--- src/rtl/wb_arbiter.sv ---
// Write-back arbiter: merges single-cycle ALU results and queued load results
// onto the register file's single write port, preserving same-register write order.
module wb_arbiter #(
   parameter int unsigned DEPTH      = 4,
   parameter int unsigned STARVE_MAX = 8
) (
   input  logic                     clk,
   input  logic                     rst,
   input  logic                     alu_valid,
   input  logic [4:0]               alu_rd,
   input  logic [31:0]              alu_data,
   output logic                     alu_stall,
   input  logic                     mem_valid,
   output logic                     mem_ready,
   input  logic [4:0]               mem_rd,
   input  logic [31:0]              mem_data,
   output logic                     WE3,
   output logic [4:0]               A3,
   output logic [31:0]              WD3,
   output logic [$clog2(DEPTH):0]   q_count,
   output logic                     proto_err
);

   localparam int unsigned PW = $clog2(DEPTH);
   localparam int unsigned CW = PW + 1;
   localparam int unsigned SW = $clog2(STARVE_MAX) + 1;
   localparam logic [CW-1:0] Q_FULL    = CW'(DEPTH);
   localparam logic [SW-1:0] STARVE_TOP = SW'(STARVE_MAX - 1);

   logic [4:0]       q_rd   [DEPTH];
   logic [31:0]      q_data [DEPTH];
   logic [DEPTH-1:0] q_vld;
   logic [PW-1:0]    head;
   logic [PW-1:0]    tail;
   logic [SW-1:0]    starve;
   logic [SW-1:0]    starve_next;

   logic alu_acc;
   logic alu_wr;
   logic q_empty;
   logic deq;
   logic enq;
   logic enq_live;

   // Ready depends only on registered occupancy, so a full queue stays closed
   // even in a cycle that also dequeues.
   assign mem_ready = rst & (q_count < Q_FULL);

   always_comb begin
      alu_acc     = alu_valid & ~alu_stall;
      alu_wr      = alu_acc & (alu_rd != '0);
      q_empty     = (q_count == '0);
      deq         = ~q_empty & (alu_stall | ~alu_acc);
      enq         = mem_valid & mem_ready & (mem_rd != '0);
      // A load arriving alongside an ALU write to the same register is the older value.
      enq_live    = ~(alu_wr & (alu_rd == mem_rd));
      starve_next = starve;
      if (deq | q_empty) begin
         starve_next = '0;
      end else if (alu_acc) begin
         starve_next = starve + SW'(1);
      end
   end

   always_ff @(posedge clk) begin
      if (enq) begin
         q_rd[tail]   <= mem_rd;
         q_data[tail] <= mem_data;
      end
   end

   always_ff @(posedge clk or negedge rst) begin
      if (!rst) begin
         q_vld     <= '0;
         head      <= '0;
         tail      <= '0;
         q_count   <= '0;
         starve    <= '0;
         alu_stall <= 1'b0;
         proto_err <= 1'b0;
         WE3       <= 1'b0;
         A3        <= '0;
         WD3       <= '0;
      end else begin
         for (int unsigned i = 0; i < DEPTH; i++) begin
            if (alu_wr && (q_rd[i] == alu_rd)) begin
               q_vld[i] <= 1'b0;
            end
         end
         if (enq) begin
            q_vld[tail] <= enq_live;
            tail        <= tail + PW'(1);
         end
         if (deq) begin
            head <= head + PW'(1);
         end

         case ({enq, deq})
            2'b10:   q_count <= q_count + CW'(1);
            2'b01:   q_count <= q_count - CW'(1);
            default: q_count <= q_count;
         endcase

         starve    <= starve_next;
         alu_stall <= (starve_next == STARVE_TOP);
         proto_err <= proto_err | (alu_valid & alu_stall);

         if (deq) begin
            WE3 <= q_vld[head];
            if (q_vld[head]) begin
               A3  <= q_rd[head];
               WD3 <= q_data[head];
            end
         end else if (alu_acc) begin
            WE3 <= (alu_rd != '0);
            if (alu_rd != '0) begin
               A3  <= alu_rd;
               WD3 <= alu_data;
            end
         end else begin
            WE3 <= 1'b0;
         end
      end
   end

endmodule

--- config.mk ---
export PLATFORM = asap7
export DESIGN_NAME = wb_arbiter
export DESIGN_NICKNAME = d
export VERILOG_FILES = /design/src/rtl/wb_arbiter.sv
export SDC_FILE = /design/constraint.sdc
export NUM_CORES = 1
export LEC_CHECK = 0
export ABC_AREA = 1
export BUFFER_PORTS_ARGS = -buffer_cell BUFx4_ASAP7_75t_R
export CAP_MARGIN = 15
export CORE_ASPECT_RATIO = 0.5
export CORE_MARGIN = 1.5
export CORE_UTILIZATION = 50
export CORNER = BC
export CTS_CLUSTER_DIAMETER = 10
export DETAILED_ROUTE_END_ITERATION = 10
export PLACE_DENSITY = 0.71
export SLEW_MARGIN = 20
export SYNTH_ARGS = -nofsm -noshare
export SYNTH_HDL_FRONTEND = slang
export SYNTH_SLANG_ARGS = --single-unit
--- constraint.sdc ---
# times in ps, capacitances in fF
create_clock -name clk -period 540 [get_ports clk]
set_input_delay 27 -clock clk [delete_from_list [all_inputs] [get_ports clk]]
set_output_delay 27 -clock clk [all_outputs]
set_load 0.5 [all_outputs]
==> summary.txt, run 1 <==
Run status
  • Status: finished clean

Synth
  • Ys Warns: 1
  • Register bit total from synthesis: ~200
  • Largest area contributor in the netlist: DFFHQNx1
  • Post-synthesis cell type count: 31
  • Post-synth top area share: between 20% and 30%
  • Post-synthesis cell count: between 1000 and 1500
  • Synth top area cells: DFFHQNx1, OAI21x1, DFFASRHQNx1
  • Synthesized cell area: 153 µm²
  • Synthesized area per cell: 0.140 µm²
  • Synth async-reset ratio: a little over a quarter
  • Ys flop type: DFFHQNx1
  • Register area share after synthesis: between 40% and 50%

Floorplan
  • Core Footprint: ~300 µm²
  • Die extent in y: around 15 µm
  • DIE AREA: between 400 and 500 µm²
  • Initial Util: 51.0%
  • I/O pin count: between 100 and 150
  • Die outline width: between 20 and 30 µm
  • # rows: 45

Power
  • Power Density: ~18000 mW/mm²
  • Final Power: ~3.3 mW
  • Pleak: about 100 nW
  • Comb power frac: between 40% and 50%
  • Peak supply drop: between 5000 and 6000 µV
  • Switching Fraction: between 30% and 40%
  • Sequential power share: between 40% and 50%
  • Clock share of power: between 10% and 20%
  • Switching power total: about 1.3 mW
  • Power Internal: about 2 mW

Setup path
  • Arrival time worst endpoint: approximately 380 ps
  • Reg-to-reg slack, setup: 206 ps
  • Critical path class: reg -> reg
  • Type of origin of the critical path: register
  • Required @ worst endpoint: 585 ps
  • Worst setup EP type: register
  • Worst-path fanout max: 38

Placement
  • Placer Congestion: 0.551
  • Post-DP Area: 165 µm²
  • Detailed Place HPWL: approximately 2000 µm
  • Place WS: roughly 220 ps
  • Port bufs: between 100 and 150

Cells and area
  • Nets@finish: around 1400
  • Layout area overhead: 17.0%
  • Ant. Diodes: 0
  • Ratio of cells with drive above 1 in the final layout: 26.3%
  • Post-layout util: about three fifths
  • Finished Cell Area: around 180 µm²

Drt
  • DRC: 0
  • Final antenna-violating net count: 0
  • Via density: approximately 7
  • Total number of vias: a little over 10000
  • WL per Instance: 2.10 µm
  • Total Wirelength: ~3000 µm
  • Drt first pass iters: 3
  • Initial drt markers: between 100 and 150

STA
  • Slew @ Worst Pin: around 260 ps
  • Post-route minimum period: around 330 ps
  • Post-route setup slack: slightly above 200 ps
  • Final-report hold violation count: 0
  • RSZ-0062 raised after global routing: false
  • Headroom to the max-slew limit: between 20% and 30%
  • Fin. max-slew vios: 0
  • Setup-failing EPs final: 0
  • Clock Skew: about 5.9 ps
  • Final Cycle Share: between 60% and 70%
  • Setup tns final: 0 ps
  • FMAX: about 3000 MHz

CTS
  • CTS Buf Count: 12
  • Hold_buf cts: between 100 and 150
  • Clk slew on worst S/H paths: roughly 18 ps
  • Clock Latency Late Sink: roughly 63 ps
  • Post-CTS sizing: 0
  • CTS tree: done
  • Clock tree root driver cell: BUFx8
  • Clock tree buffer depth: 3
  • H-Tree Depth: 1
  • # Post-CTS Setup Buffers: 0
  • CTS sink cnt: 203

Global route
  • GR Util All Layers: under 10%
  • Largest net degree at the start of global routing: 79
  • Total global routing overflow: 0
  • Vias in the first global route: between 9000 and 10000
  • First-pass GRT wire length: 4820 µm

Worst hold path
  • Hold Crit Class: in -> reg

Flow run
  • MaxCap Viol Count: 0
## worst max-delay path, stage by stage (launching register included)
cell and delay [ps]:
DFFASRHQNx1 79, BUFx3 46, INVx2 96, OAI21x1 22, OAI22x1 16, AO21x1 20
OAI21x1 9
## area by class of cell
cell class	instances	area, µm²
Fill cell	1525	121
Multi-Input combinational cell	743	78.4
Sequential cell	203	64.0
Timing Repair Buffer	258	23.2
Clock buffer	17	4.96
Inverter	61	2.77
Tap cell	90	2.62
Tie cell	55	2.41
Clock inverter	3	0.583
## metrics by stage
stage | hold WS [ps] | std cells
after floorplan | 10.1 | 1145
after global placement | 34.7 | 1287
after detailed placement | 34.5 | 1288
after CTS | 0.431 | 1427
after global routing | 0.988 | 1430
final | 1.56 | 1430
## sequential cells by signal, indices dropped and copies added (netlist names)
name       flops
alu_stall      1
WE3            1
WD3           32
starve         4
q_data       128
A3             5
q_count        3
q_vld          4
proto_err      1
head           2
tail           2
q_rd          20
## power groups by stage
stage          sequential [mW]  clock (mW)  combinational, mW
3_3_place_gp              1.35           0               1.46
2_1_floorplan             1.33           0               1.22
3_5_place_dp              1.36           0               1.47
4_1_cts                   1.34       0.486               1.49
5_1_grt                   1.35       0.500               1.57
6_report                  1.34       0.483               1.49
## cells in the final DEF, fill, tap and decap left out, drive strengths merged
cell         n
CKINVDC      1
OR3          1
OA21         2
AND3         6
NOR3         3
OAI22       38
INV         63
OAI21      230
BUF        275
AND2         5
NAND3        3
TIEHI       55
OR2          2
NAND2      167
DFFHQN     148
NOR2       170
XOR2        23
AO21        76
OR5          1
DFFASRHQN   55
AOI21        8
XNOR2        8
## synth_stat cells (3+ instances only)
library cell / instances
DFFHQNx1: 148
AND3x1: 6
AO21x1: 66
NAND2x2: 16
AND2x2: 4
NOR2x1: 168
BUFx12f: 3
OAI21x1: 230
BUFx2: 42
BUFx4f: 8
NAND2x1: 151
AOI21x1: 8
OAI22x1: 38
NAND3x1: 3
XNOR2x2: 8
BUFx6f: 7
XOR2x2: 23
AO21x2: 10
INVx1: 60
BUFx3: 23
DFFASRHQNx1: 55
## worst paths after layout
| path | cells after the start | start | endpoint |
|---|---|---|---|
| min in group asynchronous | 3 | rst | WD3[23]$_DFFE_PN0P_ |
| max in group asynchronous | 3 | rst | WD3[7]$_DFFE_PN0P_ |
| min | 3 | mem_rd[3] | q_rd[1][3]$_DFFE_PP_ |
| max | 6 | head[1]$_DFFE_PN0P_ | WD3[9]$_DFFE_PN0P_ |
| max reg2reg | 6 | head[1]$_DFFE_PN0P_ | WD3[9]$_DFFE_PN0P_ |
| min reg2reg | 1 | q_data[2][9]$_DFFE_PP_ | q_data[2][9]$_DFFE_PP_ |
## cells by family after synthesis
logic type	synth area share, %
xor+xnor	3.25
flops	41.8
other cells	0.0286
compound gates	26.3
buf+inv	6.88
simple gates	21.7
## layer usage
metal,vias up,track usage [%],wire (µm)
M7,-,0,0
M6,0,0,0
M5,0,1.93,120
M4,107,1.94,209
M3,426,17.7,1440
M2,5632,20.3,1240
M1,3969,-,-
Power figures use the tool's default switching activity.
==> inputs of run 2 (changes only) <==
--- a/config.mk
+++ b/config.mk
@@ -14,7 +14,7 @@
 export CORNER = BC
 export CTS_CLUSTER_DIAMETER = 10
 export DETAILED_ROUTE_END_ITERATION = 10
-export PLACE_DENSITY = 0.71
+export PLACE_DENSITY = 0.74
 export SLEW_MARGIN = 20
 export SYNTH_ARGS = -nofsm -noshare
 export SYNTH_HDL_FRONTEND = slang
==> constraint.sdc (replaced) <==
# times in ps, capacitances in fF
create_clock -name clk -period 295 [get_ports clk]
set_input_delay 14.75 -clock clk [delete_from_list [all_inputs] [get_ports clk]]
set_output_delay 14.75 -clock clk [all_outputs]
set_load 0.5 [all_outputs]
==> run 2 against run 1 <==
  * The run now ends with slew limit unresolved
  * Maximum frequency is 17% higher
  * Critical endpoint is now WD3[30]$_DFFE_PN0P_
  * Die area stayed put
  * Setup slack worse by 200 ps
  * Hold slack worse by 1.0 ps
  * Largest power group unchanged
  * Clock power is 59% higher
  * Highest routed layer unchanged
  * Cell area is 1.7% higher
  * Via count is 2.2% higher
  * Clock-buffer cell count is 1 higher
  * Clock skew is 1.7 ps higher
  * Global-route usage hardly changed
==> summary.txt, run 2 (synthesized netlist as in run 1, its figures left out) <==
Power
  • Power Density: approximately 33000 mW/mm²
  • Pleak: between 100 and 150 nW
  • Peak supply drop: 10100 µV

CTS
  • CTS sink cnt: between 200 and 250
  • # Post-CTS Setup Buffers: 0
  • Clk slew on worst S/H paths: around 19 ps
  • Clock Latency Late Sink: just over 60 ps
  • CTS tree: done
  • Post-CTS sizing: 0
  • Clock tree buffer depth: 3
  • H-Tree Depth: 1
  • CTS Buf Count: 12
  • Hold_buf cts: 149
  • Clock tree root driver cell: BUFx8

STA
  • RSZ-0062 raised after global routing: false
  • Slew @ Worst Pin: approximately 330 ps
  • Clock Skew: roughly 7.6 ps
  • Headroom to the max-slew limit: -2.07%
  • Post-route minimum period: 285 ps
  • Final-report hold violation count: 0
  • FMAX: 3500 MHz
  • Final Cycle Share: 96.7%
  • Post-route setup slack: between 9 and 10 ps
  • Setup tns final: 0 ps
  • Setup-failing EPs final: 0
  • Fin. max-slew vios: 11

Setup path
  • Worst r2r src: head[0]$_DFFE_PN0P_
  • Critical Path Source: head[0]$_DFFE_PN0P_
  • Critical path class: reg -> reg
  • Worst-path fanout max: 74
  • Worst r2r dst: WD3[30]$_DFFE_PN0P_
  • Required @ worst endpoint: 340 ps
  • Register-to-Register Path Depth: 6
  • Slowest cell on crit path: DFFASRHQNx1
  • Arrival time worst endpoint: 331 ps
  • Critical Path End: WD3[30]$_DFFE_PN0P_
  • Worst setup EP type: register
  • Slowest cell delay on critical path: around 55 ps
  • Worst path cell trace: INVx3 -> BUFx6f -> NOR2x1 -> OAI22x1 -> AO21x1 -> OAI21x1
  • Type of origin of the critical path: register
  • Reg-to-reg slack, setup: 10 ps

Global route
  • First-pass GRT wire length: a little under 5000 µm
  • GR Util All Layers: 8.64%
  • Vias in the first global route: about 10000
  • Total global routing overflow: 0
  • Largest net degree at the start of global routing: 75

Cells and area
  • Ant. Diodes: 0
  • Post-layout util: between 60% and 70%
  • Reg with most FFs: q_data
  • Layout area overhead: 18.9%
  • Commonest non-fill, non-tap cell in the layout: OAI21x1
  • Most frequent cells in the layout: OAI21x1, NOR2x1, BUFx2
  • Fill cells: 1473
  • Finished Cell Area: between 150 and 200 µm²
  • Nets@finish: around 1500
  • Ratio of cells with drive above 1 in the final layout: between 20 and 30%
  • Max reg flops: between 100 and 150
  • Fin cells: 1473
  • Largest regs: q_data (128), WD3 (32), q_rd (20)

Floorplan
  • Initial Util: 51.0%
  • DIE AREA: 426 µm²
  • Core Footprint: between 200 and 300 µm²
  • Die outline width: ~28 µm
  • I/O pin count: approximately 120
  • Die extent in y: ~15 µm
  • # rows: 45

Placement
  • Detailed Place HPWL: ~2100 µm
  • DP Cell Count: between 1000 and 1500
  • Place WS: ~51 ps
  • Post-DP Area: about 170 µm²
  • Port bufs: around 120
  • Placer Congestion: around 0.56

Run status
  • Violated checks: slew limit
  • Status: complete, but fails checks

Drt
  • Total Wirelength: slightly below 3000 µm
  • WL per Instance: roughly 2.0 µm
  • Drt first pass iters: 3
  • Via density: approximately 7
  • Initial drt markers: approximately 180
  • Final antenna-violating net count: 0
  • DRC: 0
  • Total number of vias: ~10000

Worst hold path
  • Hold Crit Class: in -> reg

Flow run
  • MaxCap Viol Count: 0
## run 2: worst min path at each step
stage | cells past startpoint | start | slack, ps | endpoint
after detailed placement | 1 | rst | 22 | WD3[21]$_DFFE_PN0P_
after floorplan | 0 | rst | -2 | A3[0]$_DFFE_PN0P_
after CTS | 4 | mem_data[13] | 0.2 | q_data[1][13]$_DFFE_PP_
after global placement | 1 | rst | 22 | WD3[24]$_DFFE_PN0P_
after global routing | 5 | mem_data[13] | 0.6 | q_data[2][13]$_DFFE_PP_
final | 5 | alu_rd[2] | 0.6 | A3[2]$_DFFE_PN0P_
## run 2: per-layer routing
metal | wire [µm] | global-route usage [%] | vias to the layer above
M7 | 0 | 0 | -
M6 | 0 | 0 | 0
M5 | 119 | 1.89 | 0
M4 | 212 | 1.80 | 112
M3 | 1470 | 18.0 | 449
M2 | 1180 | 20.0 | 5740
M1 | - | - | 4055
## run 2: final cells by class
type | instances | area [µm²] | share of cell area (%)
multi-input combinational | 743 | 78.4 | 43.1
inverter | 61 | 2.77 | 1.52
tie | 55 | 2.41 | 1.32
tap | 90 | 2.62 | 1.44
clock inverter | 2 | 0.423 | 0.232
timing repair buffer | 301 | 27.1 | 14.9
sequential | 203 | 64.0 | 35.2
clock buffer | 18 | 4.23 | 2.32
## run 2: through the flow
| stage | hold slack [ps] | total power [mW] |
|---|---|---|
| after floorplan | -2.15 | 4.66 |
| final | 0.553 | 5.95 |
| after detailed placement | 22.4 | 5.15 |
| after CTS | 0.191 | 5.94 |
| after global routing | 0.578 | 6.13 |
| after global placement | 22.2 | 5.11 |
## run 2: worst max-delay path, delay by kind of cell, from the launching register on
kind	cells	cell delay [ps]
DFF	1	55
and+or+nand+nor	1	32
buffers and inverters	2	37
AOI/OAI and AO/OA	3	46
## run 2: report_power, final
part	total [mW]	switching [mW]	internal, mW	leakage, nW
sequential	2.44	0.465	1.98	29.2
clock	0.767	0.371	0.396	4.29
combinational	2.74	1.45	1.28	68.4
total	5.95	2.29	3.66	102
==> inputs of run 3 (changes only) <==
--- a/config.mk
+++ b/config.mk
@@ -5,7 +5,6 @@
 export SDC_FILE = /design/constraint.sdc
 export NUM_CORES = 1
 export LEC_CHECK = 0
-export ABC_AREA = 1
 export BUFFER_PORTS_ARGS = -buffer_cell BUFx4_ASAP7_75t_R
 export CAP_MARGIN = 15
 export CORE_ASPECT_RATIO = 0.5
@@ -19,3 +18,4 @@
 export SYNTH_ARGS = -nofsm -noshare
 export SYNTH_HDL_FRONTEND = slang
 export SYNTH_SLANG_ARGS = --single-unit
+export TNS_END_PERCENT = 50
==> run 3 against run 2 <==
  * The flow now finishes without violations
  * Synthesized cell count about the same
  * Cell area down 5.9%
  * Power down 1.8%
  * Setup slack better by 27 ps
  * Sequential share of layout area up 2.2 points
==> summary.txt, run 3 <==
Synth
  • Ys flop type: DFFHQNx1
  • Post-synthesis cell count: roughly 1100
  • Synth top area cells: DFFHQNx1, DFFASRHQNx1, AO21x1
  • Top post-synthesis cells by count: AO21x1, NOR2x1, DFFHQNx1
  • Synthesized cell area: ~140 µm²
  • Synth async-reset ratio: a little over a quarter
  • Post-synth top area share: 29.9%
  • Ys Warns: 1
  • Register area share after synthesis: 44.4%
  • Post-synthesis cell type count: 27
  • Largest area contributor in the netlist: DFFHQNx1
  • Register bit total from synthesis: approximately 200
  • Synthesized area per cell: 0.132 µm²
  • Cell with the most instances after synthesis: AO21x1

Floorplan
  • Die extent in y: 15.0 µm
  • # rows: 44
  • Core Footprint: ~280 µm²
  • Initial Util: around half
  • DIE AREA: between 400 and 500 µm²
  • Die outline width: roughly 27 µm
  • I/O pin count: 122

Setup path
  • Arrival time worst endpoint: between 300 and 400 ps
  • Worst-path fanout max: between 70 and 80
  • Slowest cell on crit path: DFFASRHQNx1
  • Required @ worst endpoint: 351 ps
  • Critical path class: reg -> reg
  • Register-to-Register Path Depth: 5
  • Critical Path Source: head[0]$_DFFE_PN0P_
  • Worst r2r src: head[0]$_DFFE_PN0P_
  • Most frequent CP cell: OA211x2
  • Worst setup EP type: register
  • Type of origin of the critical path: register
  • Slowest cell delay on critical path: 61 ps
  • Worst path cell trace: BUFx6f -> OA211x2 -> OR3x1 -> OA211x2 -> AO21x1

CTS
  • Clk slew on worst S/H paths: 15 ps
  • # Post-CTS Setup Buffers: 0
  • CTS tree: done
  • Clock tree buffer depth: 3
  • CTS sink cnt: a little over 200
  • Clock Latency Late Sink: about 62 ps
  • H-Tree Depth: 1
  • CTS Buf Count: 12
  • Post-CTS sizing: 0
  • Hold_buf cts: 126
  • Clock tree root driver cell: BUFx8

Power
  • Switching power total: 1.82 mW
  • Power Density: roughly 34000 mW/mm²
  • Pleak: 100 nW
  • Clock share of power: about 14%
  • Power Internal: 4.02 mW
  • Peak supply drop: 11500 µV
  • Sequential power share: between 40 and 50%
  • Comb power frac: between 40% and 50%
  • Switching Fraction: about 31%

Placement
  • DP Cell Count: between 1000 and 1500
  • Detailed Place HPWL: 1930 µm
  • Placer Congestion: ~0.54
  • Port bufs: between 100 and 150

STA
  • Final-report hold violation count: 0
  • Post-route minimum period: 258 ps
  • Headroom to the max-slew limit: a little under half
  • Clock Skew: 6.59 ps
  • Setup-failing EPs final: 0
  • FMAX: 3880 MHz
  • Final Cycle Share: 87.4%
  • RSZ-0062 raised after global routing: false
  • Slew @ Worst Pin: ~180 ps
  • Setup tns final: 0 ps
  • Fin. max-slew vios: 0

Drt
  • Wl on M2: 1180 µm
  • Via density: 7.06
  • Drt first pass iters: 4
  • Initial drt markers: 251
  • M4 WL: between 200 and 300 µm
  • Total Wirelength: slightly below 3000 µm
  • DRC: 0
  • Final antenna-violating net count: 0
  • M3 wire length: between 1000 and 1500 µm
  • Total number of vias: 10287
  • WL per Instance: between 2 and 2.5 µm

Cells and area
  • Ratio of cells with drive above 1 in the final layout: 37.7%
  • Most frequent cells in the layout: AO21x1, NOR2x1, DFFHQNx1
  • Commonest non-fill, non-tap cell in the layout: AO21x1
  • Nets@finish: between 1000 and 1500
  • Layout area overhead: 18.9%
  • Fin cells: approximately 1500
  • Reg with most FFs: q_data
  • Ant. Diodes: 0
  • Max reg flops: between 100 and 150
  • Largest regs: q_data (128), WD3 (32), q_rd (20)
  • Post-layout util: 60.1%

Flow run
  • MaxCap Viol Count: 0

Global route
  • Largest net degree at the start of global routing: 74
  • Total global routing overflow: 0
  • Vias in the first global route: ~9500
  • GR Util All Layers: roughly 8.6%
  • First-pass GRT wire length: 4670 µm

Worst hold path
  • Hold Crit Class: in -> reg
  • Hold Path Depth: 4
  • Startpoint of the worst hold path: mem_data[24]

Run status
  • Status: finished clean
run 3: cell types whose count changed after synthesis, sizes merged, moves of 20 or more:
cell,change
AO21,+114
OAI21,-230
OR2,+36
NAND2,-84
OR3,+37
OAI22,-38
OA211,+113
NOR2,-20
INV,+64
run 3: critical path, delay by kind of cell, from the launching register on:
kind            cells  cell delay, ps
compound gates      3              88
buf+inv             1              31
flops               1              61
simple gates        1              20
run 3: layout make-up:
class,instances,area (µm²)
clock buffers,19,4.83
tie cells,55,2.41
flip-flops and latches,203,64.0
clock inverters,1,0.437
fillers,1462,114
inverters,125,5.47
multi-input cells,680,66.3
repair buffers,287,25.3
well taps,88,2.57
run 3: power groups by stage:
stage          clock [mW]  combinational, mW  sequential, mW
2_1_floorplan           0               2.15            2.38
6_report            0.846               2.60            2.39
3_5_place_dp            0               2.48            2.43
5_1_grt             0.875               2.72            2.42
4_1_cts             0.846               2.59            2.39
3_3_place_gp            0               2.45            2.42
run 3: metal layers:
metal | part of all wire, % | global-route usage, % | vias up
M1 | - | - | 4061
M2 | 39 | 20.5 | 5549
M3 | 47 | 17.5 | 566
M4 | 9.5 | 1.77 | 111
M5 | 4.2 | 2.13 | 0
M6 | 0 | 0 | 0
M7 | 0 | 0 | -
run 3: worst paths after layout:
path / endpoint / slack, ps
worst max-delay path: WD3[15]$_DFFE_PN0P_ / 37
worst min-delay path: q_data[3][24]$_DFFE_PP_ / 2
worst max register to register: WD3[15]$_DFFE_PN0P_ / 37
worst min register to register: alu_stall$_DFF_PN0_ / 44
max in group asynchronous: WD3[18]$_DFFE_PN0P_ / 241
min in group asynchronous: proto_err$_DFF_PN0_ / 11
run 3: cell families after synthesis:
logic type	Yosys count	synth area share, %
flops	203	44.4
simple gates	333	20.5
other cells	1	0.0303
buf+inv	208	9.56
compound gates	313	21.7
xor+xnor	34	3.78
run 3: stage by stage:
stage          hold slack, ps  power [mW]  instance area (µm²)  setup WS, ps
2_1_floorplan           -2.15        4.53                  146           104
3_3_place_gp             38.1        4.87                  156          59.0
3_5_place_dp             38.0        4.90                  156          55.3
4_1_cts               0.00275        5.83                  170          57.7
5_1_grt                  1.02        6.02                  171          38.9
6_report                 2.01        5.84                  171          37.1
